--- config.mk ---
export PLATFORM = ihp-sg13g2
export DESIGN_NAME = baccarat_fsm
export DESIGN_NICKNAME = d
export VERILOG_FILES = /design/src/rtl/baccarat_fsm.sv
export SDC_FILE = /design/constraint.sdc
export NUM_CORES = 1
export LEC_CHECK = 0
export BUFFER_PORTS_ARGS = -buffer_cell sg13g2_buf_2
export CAP_MARGIN = 20
export CORE_AREA = 25 25 88 91
export CTS_CLUSTER_DIAMETER = 60
export CTS_CLUSTER_SIZE = 5
export DETAILED_ROUTE_END_ITERATION = 16
export DIE_AREA = 0 0 113 116
export GPL_ROUTABILITY_DRIVEN = 0
export SYNTH_ARGS = -nofsm -noshare
export SYNTH_HDL_FRONTEND = slang
export SYNTH_SLANG_ARGS = --single-unit
--- constraint.sdc ---
create_clock -name slow_clock -period 0.9 [get_ports slow_clock]
set_input_delay 0.045 -clock slow_clock [delete_from_list [all_inputs] [get_ports slow_clock]]
set_output_delay 0.045 -clock slow_clock [all_outputs]
set_load 0.02 [all_outputs]
--- src/rtl/baccarat_fsm.sv ---
// Baccarat table control: deals P1,D1,P2,D2 then applies tableau third-card rules; lights in DONE.
// Latency: one state per slow_clock edge, loads registered; lights combinational from live scores in DONE.
// No backpressure: the datapath must accept a load strobe every cycle. Checkers under BACCARAT_FSM_ASSERT_EN.
module baccarat_fsm (
  input  logic       slow_clock,
  input  logic       resetb,
  input  logic [3:0] dscore,
  input  logic [3:0] pscore,
  input  logic [3:0] pcard3,
  output logic       load_pcard1,
  output logic       load_pcard2,
  output logic       load_pcard3,
  output logic       load_dcard1,
  output logic       load_dcard2,
  output logic       load_dcard3,
  output logic       player_win_light,
  output logic       dealer_win_light
);

  typedef enum logic [2:0] {
    IDLE = 3'd0,
    P1   = 3'd1,
    D1   = 3'd2,
    P2   = 3'd3,
    D2   = 3'd4,
    P3   = 3'd5,
    D3   = 3'd6,
    DONE = 3'd7
  } state_t;

  state_t state;
  state_t state_nxt;
  logic   in_done;

  // Face cards and tens count as zero toward the dealer's drawing decision.
  function automatic logic dealer_draws(input logic [3:0] ds, input logic [3:0] card);
    logic [3:0] v;
    logic       draw;
    v    = (card <= 4'd9) ? card : 4'd0;
    draw = 1'b0;
    case (ds)
      4'd0, 4'd1, 4'd2: draw = 1'b1;
      4'd3:             draw = (v != 4'd8);
      4'd4:             draw = (v >= 4'd2) && (v <= 4'd7);
      4'd5:             draw = (v >= 4'd4) && (v <= 4'd7);
      4'd6:             draw = (v == 4'd6) || (v == 4'd7);
      default:          draw = 1'b0;
    endcase
    return draw;
  endfunction

  always_comb begin
    state_nxt = state;
    case (state)
      IDLE: state_nxt = P1;
      P1:   state_nxt = D1;
      D1:   state_nxt = P2;
      P2:   state_nxt = D2;
      D2: begin
        if ((pscore >= 4'd8) || (dscore >= 4'd8))
          state_nxt = DONE;
        else if (pscore <= 4'd5)
          state_nxt = P3;
        else if (dscore <= 4'd5)
          state_nxt = D3;
        else
          state_nxt = DONE;
      end
      P3:   state_nxt = dealer_draws(dscore, pcard3) ? D3 : DONE;
      D3:   state_nxt = DONE;
      DONE: state_nxt = DONE;
      default: state_nxt = IDLE;
    endcase
  end

  // Strobes are registered from the next state so they are glitch-free Moore outputs.
  always_ff @(posedge slow_clock or negedge resetb) begin
    if (!resetb) begin
      state       <= IDLE;
      in_done     <= 1'b0;
      load_pcard1 <= 1'b0;
      load_dcard1 <= 1'b0;
      load_pcard2 <= 1'b0;
      load_dcard2 <= 1'b0;
      load_pcard3 <= 1'b0;
      load_dcard3 <= 1'b0;
    end else begin
      state       <= state_nxt;
      in_done     <= (state_nxt == DONE);
      load_pcard1 <= (state_nxt == P1);
      load_dcard1 <= (state_nxt == D1);
      load_pcard2 <= (state_nxt == P2);
      load_dcard2 <= (state_nxt == D2);
      load_pcard3 <= (state_nxt == P3);
      load_dcard3 <= (state_nxt == D3);
    end
  end

  // Lights follow the live scores so a late score update is shown without a clock edge.
  assign player_win_light = in_done && (pscore >= dscore);
  assign dealer_win_light = in_done && (dscore >= pscore);

`ifdef BACCARAT_FSM_ASSERT_EN
  always @(posedge slow_clock) begin
    if (resetb) begin
      assert ($onehot0({load_pcard1, load_dcard1, load_pcard2,
                        load_dcard2, load_pcard3, load_dcard3}))
        else $error("baccarat_fsm: load strobes not one-hot-or-zero");
      assert (in_done || (!player_win_light && !dealer_win_light))
        else $error("baccarat_fsm: light active outside DONE");
      assert (state inside {IDLE, P1, D1, P2, D2, P3, D3, DONE})
        else $error("baccarat_fsm: unencoded state");
    end
  end
`endif

endmodule

==> results.rst, run 1 <==
.. list-table::
   :header-rows: 1

   * - Metric
     - Value
   * - Total clock buffers created by CTS
     - 3
   * - Max-cap check violation count
     - 0
   * - Cell with the largest stage delay on the worst path
     - sg13g2_dfrbpq_1
   * - RSZ-0062 raised after global routing
     - no
   * - Detail Placement HPWL
     - 1770 um
   * - Max FO, Critical Path
     - 6
   * - Share of synthesized area spent on multiplexers
     - 0
   * - Min Clock Period, post-route
     - 0.792 ns
   * - Path category of the worst min-delay check
     - primary input to async pin
   * - FILL cells
     - 290
   * - Mean routed wirelength per cell
     - 23.0 um
   * - Die outline area
     - around 13000 um2
   * - Series of cell instances along the critical path
     - nand3b_1 > o21ai_1 > and4_1
   * - Die W
     - 113 um
   * - Congestion Overflow GR
     - 0
   * - Fraction of the yosys area taken by sequential cells
     - 0.495
   * - Routed wire length
     - 2070 um
   * - Multi-input combinational cell area
     - 474 um2
   * - Violation count after the first detailed-route iteration
     - 45
   * - Max-fanout violation count
     - 0
   * - Clk pin slew, worst setup/hold paths
     - 0.06 ns
   * - Wire length of the first global-routing pass
     - 3120 um
   * - GRT Util Overall
     - 0.0218
   * - DRC violations left
     - 0
   * - Buffers on Ports
     - 21
   * - Static leakage
     - between 0.15 and 0.2 uW
   * - Most instantiated cells after synthesis
     - 10 x sg13g2_dfrbpq_1, 8 x sg13g2_nand2b_1, 8 x sg13g2_o21ai_1, 7 x sg13g2_inv_1, 5 x sg13g2_a21oi_1
   * - Area of all placed cells without fillers
     - between 1000 and 1500 um2
   * - Top_reg_cell synth
     - sg13g2_dfrbpq_1
   * - Xor and xnor fraction of the mapped netlist area
     - 0
   * - Post-synthesis to final-layout area growth
     - 24.5%
   * - Top-count cell post-synth
     - sg13g2_dfrbpq_1
   * - Total cell area at the placement stage
     - 1200 um2
   * - Number of I/O pins
     - 22
   * - Postcts setup bufs
     - 0
   * - Initial antenna violation count
     - 0
   * - Vias per cell
     - 5.67
   * - Power after layout
     - 810 uW
   * - Post-Route Skew
     - 0.00314 ns
   * - Share of Yosys cell area claimed by the top area cell type
     - 0.495
   * - Flop pwr share
     - 0.706
   * - Synth warn
     - 1
   * - Total negative slack
     - 0 ns
   * - Total power per unit cell area
     - 656 nW/um2
   * - Cell count after synthesis
     - 64
   * - VDD IR-drop max
     - 0.000826 V
   * - TritonCTS clock tree
     - built
   * - Pin count of the biggest net entering global routing
     - 8
   * - First-pass DRT Iterations
     - 4
   * - Initial cell density of the core
     - 0.247
   * - Clk pwr share
     - 0.187
   * - CP bufs+invs
     - 0
   * - Total of flip-flops plus latches after synthesis
     - 10
   * - N_taps
     - 0
   * - Maximum clock rate
     - 1260 MHz
   * - Core outline area
     - 4010 um2
   * - Result of the run
     - finished, final reports clean
   * - Setup violators final
     - 0
   * - Setup slack after layout
     - approximately 0.11 ns
   * - Endpoint class of the critical path
     - flip-flop
   * - Height of the die
     - 116 um
   * - Number of global-route vias before repair
     - 518
   * - Compound-cell area share of the yosys netlist
     - 0.198
   * - CTS sink count
     - 10
   * - Count of standard-cell rows
     - 17
   * - Number of instances resized during post-cts repair
     - 0
   * - Final number of max-transition violations
     - 0
   * - Endpoint required time on the critical path
     - 0.94 ns
   * - Final Hold Violating Endpoints
     - 0
   * - Number of hold buffers added after CTS
     - 0
   * - Mapped Avg Cell Area
     - approximately 15 um2
   * - P_int
     - 678 uW
   * - Ant. Diodes
     - 0
   * - Measured slew at the worst slew-check pin
     - 0.147 ns
   * - Largest family of logic cells by synthesized area
     - simple AND/OR/NAND/NOR gates
   * - CTS H-tree depth
     - 1
   * - Power dissipated by switching net loads
     - 131 uW
   * - Fraction of final layout cells sized beyond drive strength 1
     - 0.300
   * - Final Cycle Share
     - 0.880
   * - Combined area of all synthesized cells
     - around 990 um2
   * - Net Count, Synth
     - 78
   * - Area taken by flip-flops and latches
     - about 490 um2
   * - Number of nets in the finished design
     - 106
   * - Arrival time reported for the critical path endpoint
     - 0.84 ns
   * - DR vias
     - 510
   * - DP Worst Slack
     - slightly below 0.05 ns
   * - Yosys cell types
     - 19
   * - Antenna-violating nets left
     - 0
   * - Type of origin of the critical path
     - flip-flop
   * - Tightest slew margin relative to the limit
     - 0.941
   * - Critical path type
     - flip-flop to flip-flop
   * - Longest Clk Path Bufs
     - 2
   * - Cell family contributing the most delay on the critical path
     - simple AND/OR/NAND/NOR gates
   * - Comb pwr share
     - 0.107
   * - Leading cell types by total area after synthesis
     - sg13g2_dfrbpq_1 49%, sg13g2_nand2b_1 7.3%, sg13g2_o21ai_1 7.3%
   * - Clk root buf
     - sg13g2_buf_2
   * - Crit-path max cell delay
     - between 0.2 and 0.25 ns
   * - Clock network latency to the later pin of the worst-skew pair
     - ~0.16 ns
   * - Library cell occupying the most area in the post-synthesis netlist
     - sg13g2_dfrbpq_1
   * - Switching part of the total power
     - 0.162
   * - Post-synthesis share of cell area spent on and, or, nand and nor gates
     - 0.269
## state kept, by name (all words and copies together) (netlist names)
name / count
load_dcard1: 1
in_done: 1
load_pcard3: 1
load_dcard2: 1
state: 3
load_dcard3: 1
load_pcard2: 1
load_pcard1: 1
## metrics by stage
step,hold slack [ns],utilization,std cells
after floorplan,0.142,-,64
after detailed placement,0.272,0.298,87
after global placement,0.271,0.298,87
after global routing,0.0947,0.308,90
after CTS,0.105,0.305,90
final,0.103,0.308,90
## logic make-up (layout without fill, tap and decap cells)
| kind of cell | count (synthesis) | in the layout |
|---|---|---|
| simple gates | 28 | 28 |
| buf+inv | 7 | 33 |
| compound gates | 19 | 19 |
| flops | 10 | 10 |
## area by class of cell
cell class,count,area share
clock buffers,3,0.0221
multi-input cells,47,0.384
repair buffers,23,0.166
inverters,7,0.0309
flip-flops and latches,10,0.397
## per-layer routing
layer,up-vias,wire length [um],global-route usage
Metal5,-,0,0
Metal4,0,14,0
Metal3,2,1100,0.0400
Metal2,227,955,0.0478
Metal1,281,-,-
## placed cells by master (no fill, tap or decap), types with 2 or more instances in the layout
cell / n
sg13g2_nand2b_1: 8
sg13g2_o21ai_1: 8
sg13g2_a21oi_1: 5
sg13g2_a21oi_2: 2
sg13g2_or2_1: 2
sg13g2_nor2_1: 3
sg13g2_dfrbpq_1: 10
sg13g2_nor3_1: 3
sg13g2_inv_1: 7
sg13g2_buf_1: 2
sg13g2_and3_1: 2
sg13g2_nand2_1: 3
sg13g2_buf_2: 24
sg13g2_a21o_1: 3
sg13g2_and2_1: 2
## worst reg2reg max path, delay by kind of cell, from the launching register on
| family | cells | stage delay [ns] |
|---|---|---|
| flip-flops | 1 | 0.24 |
| AO/OA/AOI/OAI | 1 | 0.16 |
| AND/OR/NAND/NOR | 2 | 0.28 |
## power groups by stage
stage	registers (uW)	logic [uW]	clock network, uW
after CTS	571	87.9	154
after detailed placement	580	87.4	0
after global routing	570	95.8	167
after floorplan	581	41.7	0
final	571	87.1	151
after global placement	580	85.0	0
## worst paths after layout
| kind | startpoint | endpoint | slack (ns) | cells after the start |
|---|---|---|---|---|
| max | state[2]$_DFF_PN0_ | load_dcard3$_DFF_PN0_ | 0.11 | 3 |
| max in group asynchronous | resetb | load_pcard1$_DFF_PN0_ | 0.59 | 2 |
| min | resetb | load_dcard1$_DFF_PN0_ | 0.10 | 1 |
| max reg2reg | state[2]$_DFF_PN0_ | load_dcard3$_DFF_PN0_ | 0.11 | 3 |
| min in group slow_clock | pscore[3] | load_pcard3$_DFF_PN0_ | 0.14 | 4 |
| min reg2reg | state[2]$_DFF_PN0_ | load_dcard1$_DFF_PN0_ | 0.32 | 1 |
Note: power is estimated with default switching activity, not from simulation.
==> run 2: changes to the inputs <==
==> constraint.sdc (replaced) <==
create_clock -name slow_clock -period 0.9 [get_ports slow_clock]
set_input_delay 0.09 -clock slow_clock [delete_from_list [all_inputs] [get_ports slow_clock]]
set_output_delay 0.09 -clock slow_clock [all_outputs]
set_load 0.02 [all_outputs]
==> run 2 against run 1 <==
Register-to-register slack about the same. First-iteration DRC count down 67%. Utilization up 0.32 points. Cell area up 1.0%. Sequential cell count unchanged. Critical path depth up 4. Die area unchanged. Largest power group unchanged.
==> results.rst, run 2 (synthesis results as in run 1) <==
.. list-table::
   :header-rows: 1

   * - Metric
     - Value
   * - Result of the run
     - finished, final reports clean
   * - Post-Route Skew
     - 0.000778 ns (-0.00236 ns)
   * - Longest Clk Path Bufs
     - 2 (unchanged)
   * - Detail Placement HPWL
     - 1790 um (+1.1%)
   * - Metal4 wire len
     - 6 um (-57%)
   * - Wire length of the first global-routing pass
     - 3370 um (+8.1%)
   * - Buffers on Ports
     - 21 (unchanged)
   * - Largest Register
     - state
   * - Critical path launch point
     - pscore[0]
   * - Critical path type
     - primary input to output pin
   * - Final Hold Violating Endpoints
     - 0 (unchanged)
   * - Antenna-violating nets left
     - 0 (unchanged)
   * - Measured slew at the worst slew-check pin
     - 0.161 ns (+0.0138 ns)
   * - Tightest slew margin relative to the limit
     - 0.936 (-0.00552)
   * - CTS sink count
     - 10 (unchanged)
   * - Number of global-route vias before repair
     - 570 (+10%)
   * - Series of cell instances along the critical path
     - buf_2 > nor2b_2 > a21oi_1 > o21ai_1 > a21o_1 > a21oi_1 > buf_2
   * - Multi-input combinational cell area
     - 477 um2 (+0.77%)
   * - Total negative slack
     - 0 ns (unchanged)
   * - N_taps
     - 0 (unchanged)
   * - Clk root buf
     - sg13g2_buf_2
   * - FILL cells
     - 283 (-2.4%)
   * - Static leakage
     - 0.176 uW (+0.36%)
   * - Die W
     - 113 um (unchanged)
   * - Die outline area
     - 13100 um2 (unchanged)
   * - Endpoint required time on the critical path
     - 0.81 ns (-0.13 ns)
   * - Final Cycle Share
     - 0.936 (+0.0563)
   * - DR vias
     - 528 (+3.5%)
   * - Fraction of final layout cells sized beyond drive strength 1
     - 0.319 (+0.0187)
   * - Post-synthesis to final-layout area growth
     - 25.8%
   * - Clk pin slew, worst setup/hold paths
     - 0.05 ns (about the same)
   * - Violation count after the first detailed-route iteration
     - 15 (-67%)
   * - Number of nets in the finished design
     - 107 (+0.94%)
   * - Endpoint class of the critical path
     - output pin
   * - Routed length on Metal3
     - 1090 um (-0.73%)
   * - Core outline area
     - 4010 um2 (unchanged)
   * - Total power per unit cell area
     - 651 nW/um2 (-0.88%)
   * - TritonCTS clock tree
     - built
   * - Path category of the worst min-delay check
     - primary input to async pin
   * - Setup violators final
     - 0 (unchanged)
   * - Height of the die
     - 116 um (unchanged)
   * - Max FFs per register
     - 3 (unchanged)
   * - Crit-path max cell delay
     - 0.14 ns (-0.10 ns)
   * - Total clock buffers created by CTS
     - 3 (unchanged)
   * - Initial antenna violation count
     - 0 (unchanged)
   * - Total cell area at the placement stage
     - 1200 um2 (+0.61%)
   * - Type of origin of the critical path
     - primary input
   * - Final number of max-transition violations
     - 0 (unchanged)
   * - Max FO, Critical Path
     - 2 (-4)
   * - DRC violations left
     - 0 (unchanged)
   * - Clock network latency to the later pin of the worst-skew pair
     - 0.16 ns (about the same)
   * - Routed length on Metal2
     - 1080 um (+13%)
   * - Area of all placed cells without fillers
     - 1250 um2 (+1.0%)
   * - Max-fanout violation count
     - 0 (unchanged)
   * - Cell with the largest stage delay on the worst path
     - sg13g2_a21o_1
   * - Congestion Overflow GR
     - 0 (unchanged)
   * - Min Clock Period, post-route
     - 0.842 ns (+0.0506 ns)
   * - Initial cell density of the core
     - 0.247 (unchanged)
   * - VDD IR-drop max
     - 0.000805 V (-2.6%)
   * - Number of I/O pins
     - 22 (unchanged)
   * - First-pass DRT Iterations
     - 3 (-1)
   * - Maximum clock rate
     - 1190 MHz (-6.0%)
   * - Most common cell after layout, fill and taps aside
     - sg13g2_buf_2
   * - Routed wire length
     - 2180 um (+5.4%)
   * - Ant. Diodes
     - 0 (unchanged)
   * - Max-cap check violation count
     - 0 (unchanged)
   * - RSZ-0062 raised after global routing
     - no
   * - Mean routed wirelength per cell
     - 23.9 um (+4.2%)
   * - Arrival time reported for the critical path endpoint
     - 0.75 ns (-0.09 ns)
   * - GRT Util Overall
     - 0.0237 (+0.00188)
   * - Count of standard-cell rows
     - 17 (unchanged)
   * - Commonest cells after routing, fill and taps aside
     - 24 x sg13g2_buf_2, 10 x sg13g2_dfrbpq_1, 8 x sg13g2_nand2b_1, 8 x sg13g2_o21ai_1, 6 x sg13g2_inv_1
   * - Vias per cell
     - 5.80 (+2.4%)
   * - Startpoint of the worst-slack reg-to-reg timing path
     - state[1]$_DFF_PN0_
   * - Pin count of the biggest net entering global routing
     - 8 (unchanged)
   * - CTS H-tree depth
     - 1 (unchanged)
   * - Number of hold buffers added after CTS
     - 0 (unchanged)
   * - Area taken by flip-flops and latches
     - 490 um2 (unchanged)
   * - Postcts setup bufs
     - 0 (unchanged)
-- run 2: changes by cell type in the layout (fill, tap and decap cells not counted) --
cell and delta:
sg13g2_buf_1 +1, sg13g2_inv_1 -1, sg13g2_inv_2 +1, sg13g2_nor2b_1 -1
sg13g2_nor2b_2 +1
-- run 2: final timing paths --
path / end / slack, ns / depth (start not counted)
hold / removal: load_pcard1$_DFF_PN0_ / 0.13 / 1
setup / recovery: dealer_win_light / 0.06 / 7
setup reg to reg: in_done$_DFF_PN0_ / 0.11 / 5
min in group slow_clock: load_pcard3$_DFF_PN0_ / 0.17 / 4
max in group asynchronous: load_dcard1$_DFF_PN0_ / 0.54 / 2
hold reg to reg: in_done$_DFF_PN0_ / 0.37 / 2
-- run 2: through the flow --
step           hold WS [ns]  setup slack [ns]  cells  power (uW)  utilization
2_1_floorplan         0.187             0.122     64         622            -
3_3_place_gp          0.297            0.0553     88         665        0.300
3_5_place_dp          0.296            0.0511     88         667        0.300
4_1_cts               0.131            0.0275     91         814        0.307
5_1_grt               0.122           0.00522     91         837        0.311
6_report              0.132            0.0577     91         811        0.311
-- run 2: cell type report --
type | instances | area share
inverters | 7 | 0.0320
repair buffers | 24 | 0.170
flip-flops and latches | 10 | 0.393
clock buffers | 3 | 0.0218
multi-input cells | 47 | 0.383
-- run 2: power by group --
group	switching (uW)	total, uW	internal (uW)
combinational	47.3	88.7	41.4
clock	84.4	151	66.1
sequential	0	572	572
-- run 2: timing repair --
| action | CTS | global route |
|---|---|---|
| hold endpoints to repair | 0 | 0 |
| resized for setup | 0 | 3 |
| endpoints found under the setup margin | 0 | 5 |
-- run 2: per-layer routing --
| layer | GRT usage | share of wire | vias to the layer above |
|---|---|---|---|
| Metal4 | 0 | 0.0028 | 0 |
| Metal3 | 0.0414 | 0.50 | 6 |
| Metal2 | 0.0545 | 0.50 | 241 |
| Metal5 | 0 | 0 | - |
| Metal1 | - | - | 281 |
-- run 2: worst max-delay path, delay by kind of cell --
| kind | cells | cell delay (ns) |
|---|---|---|
| AO/OA/AOI/OAI | 4 | 0.40 |
| buffers and inverters | 2 | 0.16 |
| AND/OR/NAND/NOR | 1 | 0.10 |
